`src/rtl/r_engine.sv`:
```
// R-channel read-data stage: meters AR issue by outstanding-burst credit, checks burst framing
// and forwards beats through a 2-entry skid buffer. Optional macro: R_ENGINE_RRESP_CHECK_EN.
//
// state   | meaning
// IDLE    | waiting for start
// RUN     | issuing credit, accepting R beats
// FLUSH   | R closed, draining skid buffer before done
module r_engine #(
    parameter int AXI_DATA_WIDTH  = 128,
    parameter int BTT_WIDTH       = 24,
    parameter int MAX_OUTSTANDING = 4
) (
    input  logic                      clk,
    input  logic                      rstn,
    input  logic                      start,
    input  logic [BTT_WIDTH-1:0]      btt,
    input  logic                      new_transaction,
    input  logic [7:0]                arlen,
    output logic                      ar_enable,
    input  logic                      rvalid,
    output logic                      rready,
    input  logic [AXI_DATA_WIDTH-1:0] rdata,
    input  logic [1:0]                rresp,
    input  logic                      rlast,
    output logic                      out_valid,
    input  logic                      out_ready,
    output logic [AXI_DATA_WIDTH-1:0] out_data,
    output logic                      out_last,
    output logic                      done,
    output logic                      error
);
    localparam int PW = (MAX_OUTSTANDING > 1) ? $clog2(MAX_OUTSTANDING) : 1;
    localparam int BW = BTT_WIDTH - 4;
    localparam logic [PW:0] OUT_MAX = (PW+1)'(MAX_OUTSTANDING);

    localparam logic [1:0] S_IDLE  = 2'd0;
    localparam logic [1:0] S_RUN   = 2'd1;
    localparam logic [1:0] S_FLUSH = 2'd2;

    logic [1:0]                state_q, state_d;
    logic [BW-1:0]             beats_left_q, beats_left_d;
    logic [7:0]                len_mem_q [MAX_OUTSTANDING];
    logic [PW-1:0]             len_rd_q, len_rd_d, len_wr_q, len_wr_d;
    logic [PW:0]               len_cnt_q, len_cnt_d;
    logic [7:0]                burst_beat_q, burst_beat_d;
    logic [AXI_DATA_WIDTH-1:0] skid_data_q [2];
    logic [1:0]                skid_last_q;
    logic                      skid_rd_q, skid_rd_d;
    logic [1:0]                skid_cnt_q, skid_cnt_d;
    logic                      done_q, done_d, error_q, error_d;
    logic                      r_hs, have_len, len_push, len_pop, fwd, pop_out, skid_wr;

    // Outstanding-burst count is the length FIFO occupancy.
    assign ar_enable = (state_q == S_RUN) && (len_cnt_q < OUT_MAX);
    assign rready    = (state_q == S_RUN) && (skid_cnt_q != 2'd2);
    assign r_hs      = rvalid && rready;
    assign have_len  = (len_cnt_q != '0);
    assign len_push  = (state_q == S_RUN) && new_transaction && (len_cnt_q != OUT_MAX);
    assign len_pop   = r_hs && have_len && rlast;
    assign fwd       = r_hs && have_len && (beats_left_q != '0);
    assign out_valid = (skid_cnt_q != 2'd0);
    assign pop_out   = out_valid && out_ready;
    assign out_data  = skid_data_q[skid_rd_q];
    assign out_last  = skid_last_q[skid_rd_q];
    assign skid_wr   = skid_rd_q ^ skid_cnt_q[0];
    assign done      = done_q;
    assign error     = error_q;

`ifndef R_ENGINE_RRESP_CHECK_EN
    logic unused_rresp;
    assign unused_rresp = ^rresp;
`endif
    logic unused_btt_lsb;
    assign unused_btt_lsb = ^btt[3:0];

    always_comb begin
        state_d      = state_q;
        beats_left_d = beats_left_q;
        burst_beat_d = burst_beat_q;
        done_d       = 1'b0;
        error_d      = error_q;
        len_rd_d     = len_rd_q + PW'(len_pop);
        len_wr_d     = len_wr_q + PW'(len_push);
        skid_rd_d    = skid_rd_q ^ pop_out;

        case ({len_push, len_pop})
            2'b10:   len_cnt_d = len_cnt_q + 1'b1;
            2'b01:   len_cnt_d = len_cnt_q - 1'b1;
            default: len_cnt_d = len_cnt_q;
        endcase
        case ({fwd, pop_out})
            2'b10:   skid_cnt_d = skid_cnt_q + 1'b1;
            2'b01:   skid_cnt_d = skid_cnt_q - 1'b1;
            default: skid_cnt_d = skid_cnt_q;
        endcase

        if ((state_q == S_RUN) && new_transaction && (len_cnt_q == OUT_MAX))
            error_d = 1'b1;

        if (r_hs) begin
            if (!have_len || (beats_left_q == '0))
                error_d = 1'b1;
            // Framing is checked even for over-count beats so the burst still closes on rlast.
            if (have_len) begin
                if (rlast != (burst_beat_q == len_mem_q[len_rd_q]))
                    error_d = 1'b1;
                burst_beat_d = rlast ? 8'd0 : burst_beat_q + 8'd1;
            end
`ifdef R_ENGINE_RRESP_CHECK_EN
            if (rresp != 2'b00)
                error_d = 1'b1;
`endif
            if (fwd)
                beats_left_d = beats_left_q - 1'b1;
        end

        case (state_q)
            S_IDLE: begin
                if (start) begin
                    error_d      = 1'b0;
                    burst_beat_d = 8'd0;
                    if (btt[BTT_WIDTH-1:4] == '0) begin
                        done_d = 1'b1;
                    end else begin
                        beats_left_d = btt[BTT_WIDTH-1:4];
                        state_d      = S_RUN;
                    end
                end
            end
            S_RUN: begin
                if ((beats_left_d == '0) && (len_cnt_d == '0))
                    state_d = S_FLUSH;
            end
            S_FLUSH: begin
                // Done lands the cycle after the final beat leaves the buffer.
                if (skid_cnt_d == 2'd0) begin
                    done_d  = 1'b1;
                    state_d = S_IDLE;
                end
            end
            default: state_d = S_IDLE;
        endcase
    end

    always_ff @(posedge clk) begin
        if (!rstn) begin
            state_q      <= S_IDLE;
            beats_left_q <= '0;
            len_rd_q     <= '0;
            len_wr_q     <= '0;
            len_cnt_q    <= '0;
            burst_beat_q <= '0;
            skid_rd_q    <= 1'b0;
            skid_cnt_q   <= '0;
            skid_last_q  <= '0;
            done_q       <= 1'b0;
            error_q      <= 1'b0;
            for (int i = 0; i < MAX_OUTSTANDING; i++) len_mem_q[i] <= '0;
            for (int i = 0; i < 2; i++) skid_data_q[i] <= '0;
        end else begin
            state_q      <= state_d;
            beats_left_q <= beats_left_d;
            len_rd_q     <= len_rd_d;
            len_wr_q     <= len_wr_d;
            len_cnt_q    <= len_cnt_d;
            burst_beat_q <= burst_beat_d;
            skid_rd_q    <= skid_rd_d;
            skid_cnt_q   <= skid_cnt_d;
            done_q       <= done_d;
            error_q      <= error_d;
            if (len_push)
                len_mem_q[len_wr_q] <= arlen;
            if (fwd) begin
                skid_data_q[skid_wr] <= rdata;
                skid_last_q[skid_wr] <= (beats_left_q == BW'(1));
            end
        end
    end
endmodule

```
`config.mk`:
```
export PLATFORM = ihp-sg13g2
export DESIGN_NAME = r_engine
export DESIGN_NICKNAME = d
export VERILOG_FILES = /design/src/rtl/r_engine.sv
export SDC_FILE = /design/constraint.sdc
export NUM_CORES = 1
export LEC_CHECK = 0
export BUFFER_PORTS_ARGS = -buffer_cell sg13g2_buf_1
export CAP_MARGIN = 30
export CORE_ASPECT_RATIO = 2
export CORE_MARGIN = 20
export CORE_UTILIZATION = 45
export DETAILED_ROUTE_END_ITERATION = 8
export GPL_ROUTABILITY_DRIVEN = 0
export GPL_TIMING_DRIVEN = 0
export PLACE_DENSITY_LB_ADDON = 0.3
export SYNTH_ARGS = -nofsm -noshare
export SYNTH_HDL_FRONTEND = slang
export SYNTH_SLANG_ARGS = --single-unit
```
`constraint.sdc`:
```
create_clock -name clk -period 2.1 [get_ports clk]
set_input_delay 0.21 -clock clk [delete_from_list [all_inputs] [get_ports clk]]
set_output_delay 0.21 -clock clk [all_outputs]
set_load 0.01 [all_outputs]
```
=== Word-level counts from Yosys, hierarchy flattened ===
Memories as Yosys holds them, arrays and structs flattened. A register that Yosys moved wholly into a read port is not among the register bits.
Index checks and enable logic that the tools add are counted.

* Register bits: 44
* Latch bits: 0
* Bits in writable memories: 288
* ROM bits: 0
* Input bits: 169
* Output and inout bits: 134
* Memories: 2

* $add $sub $neg: 8
* $mul: 0
* Div/mod/pow operators: 0
* Order comparisons: 4
* Equality and inequality tests: 16
* Shift operators: 0
* Multiplexer cells: 48
* Bitwise operators: 2
* Reductions and logical operators: 26

{| class="wikitable"
|+ Memories
! name !! words !! width !! read ports !! clocked after memory_dff !! wr ports !! line !! source
|-
| skid_data_q || 2 || 128 || 1 || 1 || 2 || 46 || <nowiki>logic [AXI_DATA_WIDTH-1:0] skid_data_q [2];</nowiki>
|-
| len_mem_q || 4 || 8 || 1 || 1 || 4 || 42 || <nowiki>logic [7:0] len_mem_q [MAX_OUTSTANDING];</nowiki>
|}

{| class="wikitable"
|+ Operators with widths
! operator !! count
|-
| $mux W128 || 1
|-
| $reduce_or A128 Y1 || 1
|-
| $mux W20 || 5
|-
| $logic_not A20 Y1 || 3
|-
| $mux W8 || 6
|-
| $mux W1 || 24
|-
| $eq A20 B1 Y1 const B || 1
|-
| $reduce_bool A20 Y1 || 1
|-
| $sub A20 B1 Y20 const B || 1
|-
| $logic_and A1 B1 Y1 || 12
|-
| $mux W2 || 6
|-
| $add A8 B1 Y8 const B || 1
|-
| $eq A8 B8 Y1 || 1
|-
| $ne A2 B2 Y1 const B || 4
|-
| $reduce_or A8 Y1 || 1
|-
| $eq A2 B1 Y1 const B || 3
|-
| $eq A2 B2 Y1 const B || 3
|-
| $pmux W2 S3 || 1
|-
| $pmux W3 S2 || 1
|-
| $add A2 B1 Y2 || 2
|-
| $logic_not A2 Y1 || 2
|-
| $lt A1 B2 Y1 const B || 2
|-
| $pmux W2 S2 || 1
|-
| $reduce_and A4 Y1 || 1
|-
| other kinds (19) || 20
|}

=== Longest topological paths before layout ===
Gate-level depths: netlist (run 1).

* Depth in word-level cells: 11
* Gate-level depth with buffers: 14
* Gate-level depth less buffers: 7

=== Worst setup path before layout (run 1) ===
OpenSTA, ideal clock, no wires.

* Path kind: register -> register
* From: reg beats_left_q[4]
* To: mem skid_data_q[1][0]
* Setup time: 116 ps
* Arrival: 1436 ps
* Required time: 1984 ps
* Path slack: 548 ps
* Cell stages (with the launch flop): 13
* Buffers on the path: 5
* Period minus slack after synthesis: 1552 ps
* Cells stage by stage: dfrbpq_1 > nor4_2 > and4_1 > buf_4 > and2_2 > buf_8 > a21oi_2 > buf_4 > a21oi_2 > buf_16 > buf_16 > a22oi_1 > inv_1

{| class="wikitable"
|+ RTL lines
! element !! line !! source
|-
| start: declaration || 41 || <nowiki>logic [BW-1:0] beats_left_q, beats_left_d;</nowiki>
|-
| start signal: assignment || 162 || <nowiki>beats_left_q <= beats_left_d;</nowiki>
|-
| end: declaration || 46 ||
|}

==> results of run 1 <==
-- cell type report --
type / count / share of cell area, %
plain buffers: 116 / 6.26
inverters: 298 / 4.37
flip-flops and latches: 333 / 44.0
clock buffers: 58 / 7.03
repair buffers: 396 / 8.44
multi-input cells: 715 / 23.4
tie cells: 333 / 6.51
-- registers in the layout, summed over array words and instances, names as in the netlist, named ones only --
signal	count
skid_data_q	256
len_mem_q	32
beats_left_q	20
burst_beat_q	8
len_cnt_q	3
len_rd_q	2
len_wr_q	2
skid_cnt_q	2
skid_last_q	2
state_q	2
done	1
error	1
skid_rd_q	1
-- worst min-delay path: stages --
cell and delay [ns]:
buf_1 0.06, nand3_1 0.04, o21ai_1 0.04
-- per-layer routing --
metal	track usage (%)	part of all wire [%]
Metal3	14.9	40
Metal4	0.534	4.5
Metal2	29.1	56
Metal5	0	0.032
-- repair_timing --
item                       in CTS  in global routing
setup buffers                   3                 11
hold buffers                    0                  0
resized for setup              47                 27
setup endpoints to repair     200                188
pin swaps                       2                  5
hold endpoints to repair        0                  0
-- per-stage QoR --
stage	power (mW)	hold slack (ns)	instance area, sq um	TNS [ns]	utilization [%]
after global routing	15.9	0.0660	37100	0	58.4
after global placement	9.55	0.284	33500	0	52.7
after floorplan	9.30	0.262	31400	0	-
final	15.5	0.115	37100	0	58.4
after detailed placement	9.61	0.289	34200	-86.38	53.7
after CTS	15.5	0.0651	36900	0	58.0
-- power by group through the flow --
stage / combinational [mW] / sequential [mW] / clock [mW]
4_1_cts: 0.802 / 8.75 / 5.98
3_5_place_dp: 0.791 / 8.82 / 0
6_report: 0.826 / 8.75 / 5.94
2_1_floorplan: 0.488 / 8.81 / 0
3_3_place_gp: 0.733 / 8.82 / 0
5_1_grt: 0.899 / 8.75 / 6.20
-- path summary, 6_finish.rpt --
check	startpoint	to	slack, ns	cells past startpoint
hold / removal	btt[11]	beats_left_q[7]	0.12	3
setup reg to reg	beats_left_q[5]	skid_data_q[1][25]	0.12	15
hold reg to reg	skid_last_q[1]	skid_last_q[1]	0.30	2
setup / recovery	beats_left_q[5]	skid_data_q[1][25]	0.12	15
-- cells in the mapped netlist (4+ instances only) --
library cell	number
inv_1	297
nor4_1	9
nor3_1	8
a21oi_2	4
or4_1	4
buf_8	29
nor2b_1	4
nor2_1	48
mux4_1	8
and2_1	9
or3_1	5
nand4_1	11
nand3_1	27
xor2_1	13
nand2b_1	6
buf_2	12
buf_16	24
buf_4	9
o21ai_1	36
mux2_1	131
xnor2_1	23
buf_1	42
and4_1	4
dfrbpq_1	333
a22oi_1	280
a221oi_1	5
nand2_1	42
a21oi_1	18
-- cells by family after synthesis --
family,after synthesis
DFF,333
AOI/OAI and AO/OA,346
muxes,139
other,1
xor gates and xnor gates,36
buffers and inverters,414
and+or+nand+nor,194
==> results.ini, run 1 <==
[worst_setup_path]
end_kind = register
cp.arrival_ns = 2.14
critPathKind = register to register
crit_buf_inv = 9
slowest_delay_ns = 0.22
path_max_fanout = 8
start_kind = register
cp_top_family = buffers and inverters
crit_chain = nor4_2, and4_1, buf_4, and2_2, buf_8, a21oi_2, buf_4, and3_2, buf_4, buf_16, buf_8, buf_8, buf_2, a22oi_1, inv_1
cp_slowest_cell = dfrbpq_1
cp.required_ns = 2.25

[power_and_ir_drop]
p_int_mw = 13.0
p_sw_share_pct = 16.0
p_per_area_nw_per_um2 = 418
power_frac_seq_pct = 56.4
irDropWorstVdd_uv = 6490
power_frac_clock_pct = 38.3
combinationalPowerShare_pct = 5.3
p_sw_mw = 2.48
cellLeakagePower_nw = 1900

[floorplanning]
fp.dieH_microns = 399
tap_cells = 0
coreArea_sq_um = 63600
io_pins = 303
dieWidth_microns = 219
dieArea_sq_um = 87500
row_count = 94
start_util_pct = 45.5

[yosys]
synth_mux_area_share_pct = 9.27
synth-seq-cells = 333
syn-cell-area_sq_um = 29000
yosysSeqAreaShare_pct = 56.4
ys_warn_count = 1
synth.distinct_cells = 38
yosysTopAreaCell = dfrbpq_1
ys.flop_type = dfrbpq_1
synth_top_area_share_pct = 56.4
synth_compound_area_share_pct = 12.8
synth_comb_area_leader = buffers and inverters
synth_xor_area_share_pct = 1.81
synth_cells = 1463
synthTopCellsByArea = dfrbpq_1 (56%), a22oi_1 (10%), mux2_1 (8.2%)
synth-simple-area-share_pct = 6.14
syn_area_per_cell_sq_um = 19.8

[routing]
drc = 0
metal3WireLength_mm = 28.5
wl_metal4_mm = 3.24
antenna_left = 0
wire_per_inst_microns = 31.9
wl_mm = 71.7
metal2_length_mm = 39.9
via_per_inst = 5.76
drt_iter0_drc = 852
first_pass_iters = 5
vias = 13000

[hold_path]
hold_class = primary input to register

[final_layout]
antenna_cells = 0
ff_latch_area_sq_um = 16300
layout-drive-gt1-share_pct = 8.89
nets = 2413
multi_input_area_sq_um = 8700
fillerInstances = 3309
fin_cells = 2249
mostFrequentLayoutCells = buf_1 (386), tiehi (333), dfrbpq_1 (332)
final_common_cell = buf_1
area_growth_pct = 28.2

[clock_network]
cts_root_buffer = buf_16
cts_max_level = 3
clock_latency_ns = 0.28
cts_tree = done
path_clk_slew_ns = 0.03
cts_buffer_depth = 3
cts-buffers-inserted = 51
clkSinkCount = 333

[global_routing]
overflow = 0
grt_max_degree = 9
grt_pass1_vias = 13100
grt_pass1_wl_mm = 104
grtUsageTotal_pct = 10.8
grt_antenna_before_repair = 0

[flow_run]
drv_cap = 0

[place]
dp.cells = 2178
numPortBuffers = 295
dp_hpwl_mm = 58.3
dpl_worst_slack_ns = -0.755

[timing]
fin_crit_sh_pct = 94.3
maxSlewViolCount = 0
slew_headroom_pct = 72.9
period_minus_slack_ns = 1.98
skew_ns = 0.00992
fmax_ghz = 0.505
setup-violations-final = 0
rsz0062_at_grt = false
hold_viol_final = 0
tightest_slew_ns = 0.679
layout_setup_ws_ns = 0.119
drv_fanout = 0

[outcome]
outcome = complete, no violations

Power figures use the tool's default switching activity.
==> inputs of run 2 (changes only) <==
- CORE_MARGIN: 20 -> 35
- SKIP_CTS_REPAIR_TIMING: default -> 1
==> run 2 against run 1 <==
Effect of this change:
- sequential power barely moved
- sequential share of layout area shrank 0.19 points
- flip-flop and latch count stayed put
- clock skew shrank 0.0024 ns
- critical path depth is 3 higher
- clock-buffer cell count is the same
- largest power group unchanged
- hold slack worse by 0.0022 ns
- critical endpoint is now state_q[0]
- wire length rose by 7.6%
- largest cell class unchanged
- fmax fell by 4.7%
- via count grew 2.3%
- first-iteration DRC count up 30%
- die area rose by 22%
==> results.ini, run 2 (synthesized netlist as in run 1, its figures left out) <==
[worst_setup_path]
crit_top_cell = buf_1
start_kind = register  ; unchanged
cp_slowest_cell = nand4_1  ; was dfrbpq_1
cp.arrival_ns = 2.24  ; was 2.14 ns
slowest_delay_ns = 0.23  ; was 0.22 ns
cp.required_ns = 2.27  ; was 2.25 ns
crit_buf_inv = 12  ; was 9
crit_chain = nor4_2, buf_2, buf_1, buf_1, buf_1, buf_1, buf_1, buf_1, buf_1, buf_1, buf_1, buf_1, buf_1, nand4_1, and4_2, a221oi_1, nand4_1, and2_1  ; was nor4_2, and4_1, buf_4, and2_2, buf_8, a21oi_2, buf_4, and3_2, buf_4, buf_16, buf_8, buf_8, buf_2, a22oi_1, inv_1
end_kind = register  ; unchanged
cp_top_family = buffers and inverters  ; unchanged
critPathKind = register to register  ; unchanged
path_max_fanout = 4  ; was 8

[place]
numPortBuffers = 295  ; unchanged
dpl_worst_slack_ns = -0.803  ; was -0.755 ns
dp_hpwl_mm = 63.3  ; was 58.3 mm
dp.cells = 2178  ; unchanged

[timing]
layout_setup_ws_ns = 0.0217  ; was 0.119 ns
period_minus_slack_ns = 2.08  ; was 1.98 ns
setup-violations-final = 0  ; unchanged
maxSlewViolCount = 0  ; unchanged
rsz0062_at_grt = true  ; was false
fmax_ghz = 0.481  ; was 0.505 GHz
skew_ns = 0.00748  ; was 0.00992 ns
drv_fanout = 0  ; unchanged
tightest_slew_ns = 0.710  ; was 0.679 ns
hold_viol_final = 0  ; unchanged
slew_headroom_pct = 71.7  ; was 72.9%
fin_crit_sh_pct = 99.0  ; was 94.3%

[floorplanning]
dieWidth_microns = 249  ; was 219 microns
row_count = 94  ; unchanged
io_pins = 303  ; unchanged
coreArea_sq_um = 63600  ; unchanged
fp.dieH_microns = 429  ; was 399 microns
dieArea_sq_um = 107000  ; was 87500 sq um
tap_cells = 0  ; unchanged
start_util_pct = 45.5  ; unchanged

[clock_network]
path_clk_slew_ns = 0.02  ; was 0.03 ns
cts_buffer_depth = 3  ; unchanged
cts_root_buffer = buf_16  ; unchanged
clock_latency_ns = 0.28  ; about the same
cts_max_level = 3  ; unchanged
cts-buffers-inserted = 51  ; unchanged
clkSinkCount = 333  ; unchanged
cts_tree = done  ; unchanged

[routing]
vias = 13300  ; was 13.0k
antenna_left = 0  ; unchanged
highest_layer = Metal5  ; unchanged
metal2_length_mm = 40.9  ; was 39.9 mm
first_pass_iters = 5  ; unchanged
drc = 0  ; unchanged
wire_per_inst_microns = 34.2  ; was 31.9 microns
via_per_inst = 5.88  ; was 5.76
wl_metal4_mm = 4.40  ; was 3.24 mm
drt_iter0_drc = 1104  ; was 852
metal3WireLength_mm = 31.8  ; was 28.5 mm
wl_mm = 77.1  ; was 71.7 mm

[power_and_ir_drop]
power_frac_seq_pct = 56.2  ; was 56.4%
p_sw_mw = 2.51  ; was 2.48 mW
cellLeakagePower_nw = 1890  ; was 1900 nW
combinationalPowerShare_pct = 5.5  ; was 5.3%
irDropWorstVdd_uv = 8370  ; was 6490 uV
p_per_area_nw_per_um2 = 418  ; about the same
power_frac_clock_pct = 38.2  ; was 38.3%
p_sw_share_pct = 16.1  ; was 16.0%
p_int_mw = 13.1  ; was 13.0 mW

[final_layout]
largest_reg_flops = 256  ; unchanged
largest-register = skid_data_q  ; unchanged
reg_top3 = skid_data_q x256, len_mem_q x32, beats_left_q x20  ; unchanged
fin_cells = 2256  ; was 2249
mostFrequentLayoutCells = buf_1 (396), tiehi (333), dfrbpq_1 (330)  ; was buf_1 (386), tiehi (333), dfrbpq_1 (332)
fillerInstances = 3327  ; was 3309
post-route-util_pct = 58.6  ; was 58.4%
layout-drive-gt1-share_pct = 8.87  ; was 8.89%
area_growth_pct = 28.8  ; was 28.2%
antenna_cells = 0  ; unchanged
nets = 2420  ; was 2413
final_common_cell = buf_1  ; unchanged

[global_routing]
grt_max_degree = 9  ; unchanged
grt_pass1_wl_mm = 109  ; was 104 mm
overflow = 0  ; unchanged
grtUsageTotal_pct = 9.28  ; was 10.8%
grt_pass1_vias = 13300  ; was 13.1k
grt_antenna_before_repair = 0  ; unchanged

[hold_path]
hold_class = primary input to register  ; unchanged

[flow_run]
drv_cap = 0  ; unchanged

[outcome]
outcome = complete, no violations  ; unchanged

-- run 2: cell count changes in the layout (fill, tap and decap cells not counted) --
| cell | previous run | this run |
|---|---|---|
| and4_1 | 4 | 3 |
| and4_2 | 0 | 1 |
| buf_1 | 386 | 396 |
| buf_16 | 82 | 84 |
| buf_2 | 45 | 37 |
| buf_8 | 34 | 37 |
| dfrbpq_1 | 332 | 330 |
| dfrbpq_2 | 1 | 3 |
-- run 2: worst min-delay path, stage by stage --
cell,delay (ns)
buf_1,0.06
nand3_1,0.04
o21ai_1,0.04
-- run 2: area by class of cell --
cell class	count	area, sq um	area share, %
Buffer	115	2330	6.24
Clock buffer	58	2610	7.00
Inverter	298	1620	4.36
Multi-Input combinational cell	715	8700	23.3
Sequential cell	333	16300	43.8
Tie cell	333	2420	6.48
Timing Repair Buffer	404	3290	8.83
-- run 2: path summary, 6_finish.rpt --
| check | start | endpoint | slack, ns | depth (start not counted) |
|---|---|---|---|---|
| hold / removal | btt[11] | beats_left_q[7] | 0.11 | 3 |
| setup / recovery | beats_left_q[6] | state_q[0] | 0.02 | 18 |
| setup reg to reg | beats_left_q[6] | state_q[0] | 0.02 | 18 |
| hold reg to reg | len_mem_q[2][4] | len_mem_q[2][4] | 0.29 | 2 |
-- run 2: metal layers --
metal	up-vias	GRT usage, %
Metal4	8	0.675
Metal3	516	13.5
Metal1	6530	-
Metal2	6211	24.1
Metal5	-	0
-- run 2: through the flow --
step                      cell area, sq um  power [mW]  hold slack, ns  setup TNS (ns)
after floorplan                      31400        9.30           0.262               0
after global placement               33500        9.56           0.282               0
after detailed placement             34200        9.62           0.291          -97.83
after CTS                            36800        15.6          0.0446         -106.11
after global routing                 37300        15.9          0.0577          -0.396
final                                37300        15.6           0.113               0
-- run 2: power groups by stage --
stage               sequential, mW  clock [mW]  combinational (mW)
finish                        8.75        5.96               0.863
global route                  8.75        6.23               0.941
CTS                           8.75        5.99               0.806
detailed placement            8.82           0               0.801
global placement              8.82           0               0.740
floorplan                     8.81           0               0.488
==> inputs of run 3 (changes only) <==
- BUFFER_PORTS_ARGS: -buffer_cell sg13g2_buf_1 -> default
- DONT_BUFFER_PORTS: default -> 1
==> run 3 against run 2 <==
Effect of this change:
- via count is 6.3% lower
- final cell count down 9.9%
- die area is the same
- critical path depth decreased by 2
- clock power is essentially flat
- fmax grew 1.3%
- setup slack improved by 0.027 ns
- non-clock buffer count shrank 223
- global-route usage fell by 0.16 points
- critical path type unchanged
==> results.ini, run 3 (synthesized netlist as in run 1, its figures left out) <==
[outcome]
outcome = complete, no violations  ; unchanged

[clock_network]
clkSinkCount = 333  ; unchanged
cts_buffer_depth = 3  ; unchanged
cts_max_level = 3  ; unchanged
path_clk_slew_ns = 0.02  ; about the same
cts_root_buffer = buf_16  ; unchanged
cts-buffers-inserted = 51  ; unchanged
clock_latency_ns = 0.28  ; about the same
cts_tree = done  ; unchanged

[worst_setup_path]
path_max_fanout = 8  ; was 4
r2r_cells = 16  ; was 18
reg2reg_slack_ns = 0.05  ; was 0.02 ns
critPathKind = register to register  ; unchanged
cp_slowest_cell = dfrbpq_2  ; was nand4_1
slowest_delay_ns = 0.20  ; was 0.23 ns
worstReg2RegEnd = skid_data_q[0][120]  ; was state_q[0]
crit_top_cell = buf_8  ; was buf_1
start_kind = register  ; unchanged
end_kind = register  ; unchanged
cp.arrival_ns = 2.20  ; was 2.24 ns
cp.required_ns = 2.25  ; was 2.27 ns
r2r-start = beats_left_q[4]  ; was beats_left_q[6]
crit_chain = nor4_2, buf_2, and4_1, buf_8, and2_2, buf_8, a21oi_2, buf_8, and3_2, buf_4, buf_8, buf_2, buf_8, buf_2, a22oi_1, inv_1  ; was nor4_2, buf_2, buf_1, buf_1, buf_1, buf_1, buf_1, buf_1, buf_1, buf_1, buf_1, buf_1, buf_1, nand4_1, and4_2, a221oi_1, nand4_1, and2_1

[timing]
fmax_ghz = 0.488  ; was 0.481 GHz
setup-violations-final = 0  ; unchanged
slew_headroom_pct = 70.2  ; was 71.7%
layout_setup_ws_ns = 0.0491  ; was 0.0217 ns
hold_viol_final = 0  ; unchanged
skew_ns = 0.0103  ; was 0.00748 ns
period_minus_slack_ns = 2.05  ; was 2.08 ns
tightest_slew_ns = 0.747  ; was 0.710 ns
fin_crit_sh_pct = 97.7  ; was 99.0%
hold_ws_ns = 0.0461  ; was 0.113 ns
setup_tns_ns = 0  ; unchanged
drv_fanout = 0  ; unchanged
maxSlewViolCount = 0  ; unchanged

[floorplanning]
row_count = 94  ; unchanged
fp.dieH_microns = 429  ; unchanged
tap_cells = 0  ; unchanged
coreArea_sq_um = 63600  ; unchanged
dieArea_sq_um = 107000  ; unchanged
dieWidth_microns = 249  ; unchanged
io_pins = 303  ; unchanged
start_util_pct = 45.5  ; unchanged

[routing]
via_per_inst = 6.12  ; was 5.88
wl_mm = 78.0  ; was 77.1 mm
drc = 0  ; unchanged
wire_per_inst_microns = 38.4  ; was 34.2 microns
first_pass_iters = 5  ; unchanged
metal2_length_mm = 41.3  ; was 40.9 mm
drt_iter0_drc = 863  ; was 1104
vias = 12400  ; was 13.3k
antenna_left = 0  ; unchanged
wl_metal4_mm = 4.14  ; was 4.40 mm
metal3WireLength_mm = 32.5  ; was 31.8 mm

[power_and_ir_drop]
p_sw_share_pct = 15.7  ; was 16.1%
p_int_mw = 13.1  ; about the same
irDropWorstVdd_uv = 8110  ; was 8370 uV
combinationalPowerShare_pct = 5.4  ; was 5.5%
total_power_mw = 15.5  ; was 15.6 mW
p_per_area_nw_per_um2 = 427  ; was 418 nW/um^2
p_sw_mw = 2.44  ; was 2.51 mW
power_frac_clock_pct = 38.2  ; about the same
cellLeakagePower_nw = 1980  ; was 1890 nW
power_frac_seq_pct = 56.4  ; was 56.2%

[global_routing]
grt_pass1_wl_mm = 105  ; was 109 mm
grt_pass1_vias = 11800  ; was 13.3k
grt_max_degree = 9  ; unchanged
grt_antenna_before_repair = 0  ; unchanged
overflow = 0  ; unchanged
grtUsageTotal_pct = 9.12  ; was 9.28%

[place]
dp_hpwl_mm = 63.2  ; was 63.3 mm
numPortBuffers = 0  ; was 295
dpl_worst_slack_ns = -0.838  ; was -0.803 ns

[final_layout]
largest_reg_flops = 256  ; unchanged
layout-drive-gt1-share_pct = 10.4  ; was 8.87%
largest-register = skid_data_q  ; unchanged
antenna_cells = 0  ; unchanged
multi_input_area_sq_um = 8710  ; was 8700 sq um
nets = 2197  ; was 2420
reg_top3 = skid_data_q x256, len_mem_q x32, beats_left_q x20  ; unchanged
final_common_cell = tiehi  ; was buf_1
fillerInstances = 3219  ; was 3327
mostFrequentLayoutCells = tiehi (333), dfrbpq_1 (330), inv_1 (297)  ; was buf_1 (396), tiehi (333), dfrbpq_1 (330)
area_growth_pct = 25.7  ; was 28.8%
ff_latch_area_sq_um = 16300  ; unchanged

[hold_path]
hold_class = primary input to register  ; unchanged
min_to = skid_data_q[1][11]  ; was beats_left_q[7]
hp-start = rdata[11]  ; was btt[11]
hold_depth = 2  ; was 3

[flow_run]
drv_cap = 0  ; unchanged

run 3: cell count changes in the layout (fill, tap and decap cells not counted):
cell,change
buf_4,-7
buf_1,-310
buf_2,+15
nor3_1,-1
dlygate4sd3_1,+76
buf_8,+3
nor3_2,+1
and4_1,+1
and4_2,-1
run 3: layer usage:
layer	GRT usage (%)	part of all wire, %	vias to the layer above
Metal5	0	0.026	-
Metal4	0.551	5.3	4
Metal2	23.7	53	5871
Metal1	-	-	6092
Metal3	13.3	42	465
run 3: power groups by stage:
stage	clock, mW	combinational [mW]	sequential [mW]
floorplan	0	0.488	8.81
global placement	0	0.630	8.82
detailed placement	0	0.684	8.82
CTS	5.96	0.687	8.75
global route	6.19	0.906	8.76
finish	5.93	0.840	8.75
run 3: worst max-delay path, delay by kind of cell, from the launching register on:
family / cells / cell delay (ns)
AOI/OAI and AO/OA: 2 / 0.18
and+or+nand+nor: 4 / 0.50
DFF: 1 / 0.20
buffers and inverters: 10 / 1.02
run 3: worst max-delay path by stage:
| stage | slack [ns] | end | startpoint |
|---|---|---|---|
| after floorplan | 0.55 | skid_data_q[1][0] | beats_left_q[4] |
| after global placement | 0.18 | skid_data_q[1][29] | beats_left_q[4] |
| after detailed placement | -0.84 | skid_data_q[0][44] | beats_left_q[6] |
| after CTS | -0.85 | skid_data_q[0][44] | beats_left_q[6] |
| after global routing | -0.06 | skid_data_q[1][71] | beats_left_q[7] |
| final | 0.05 | skid_data_q[0][120] | beats_left_q[4] |
run 3: area by class of cell:
class                      count  share of cell area (%)
sequential                   333                    44.8
multi-input combinational    715                    23.9
clock buffer                  58                    7.17
tie                          333                    6.64
timing repair buffer         180                    6.54
buffer                       116                    6.42
inverter                     298                    4.46
run 3: through the flow:
step | std cells | instance area, sq um | utilization, %
2_1_floorplan | 1795 | 31400 | -
4_1_cts | 1941 | 34600 | 54.4
3_5_place_dp | 1883 | 32000 | 50.3
6_report | 2033 | 36400 | 57.2
3_3_place_gp | 1795 | 31400 | 49.3
5_1_grt | 2033 | 36400 | 57.2
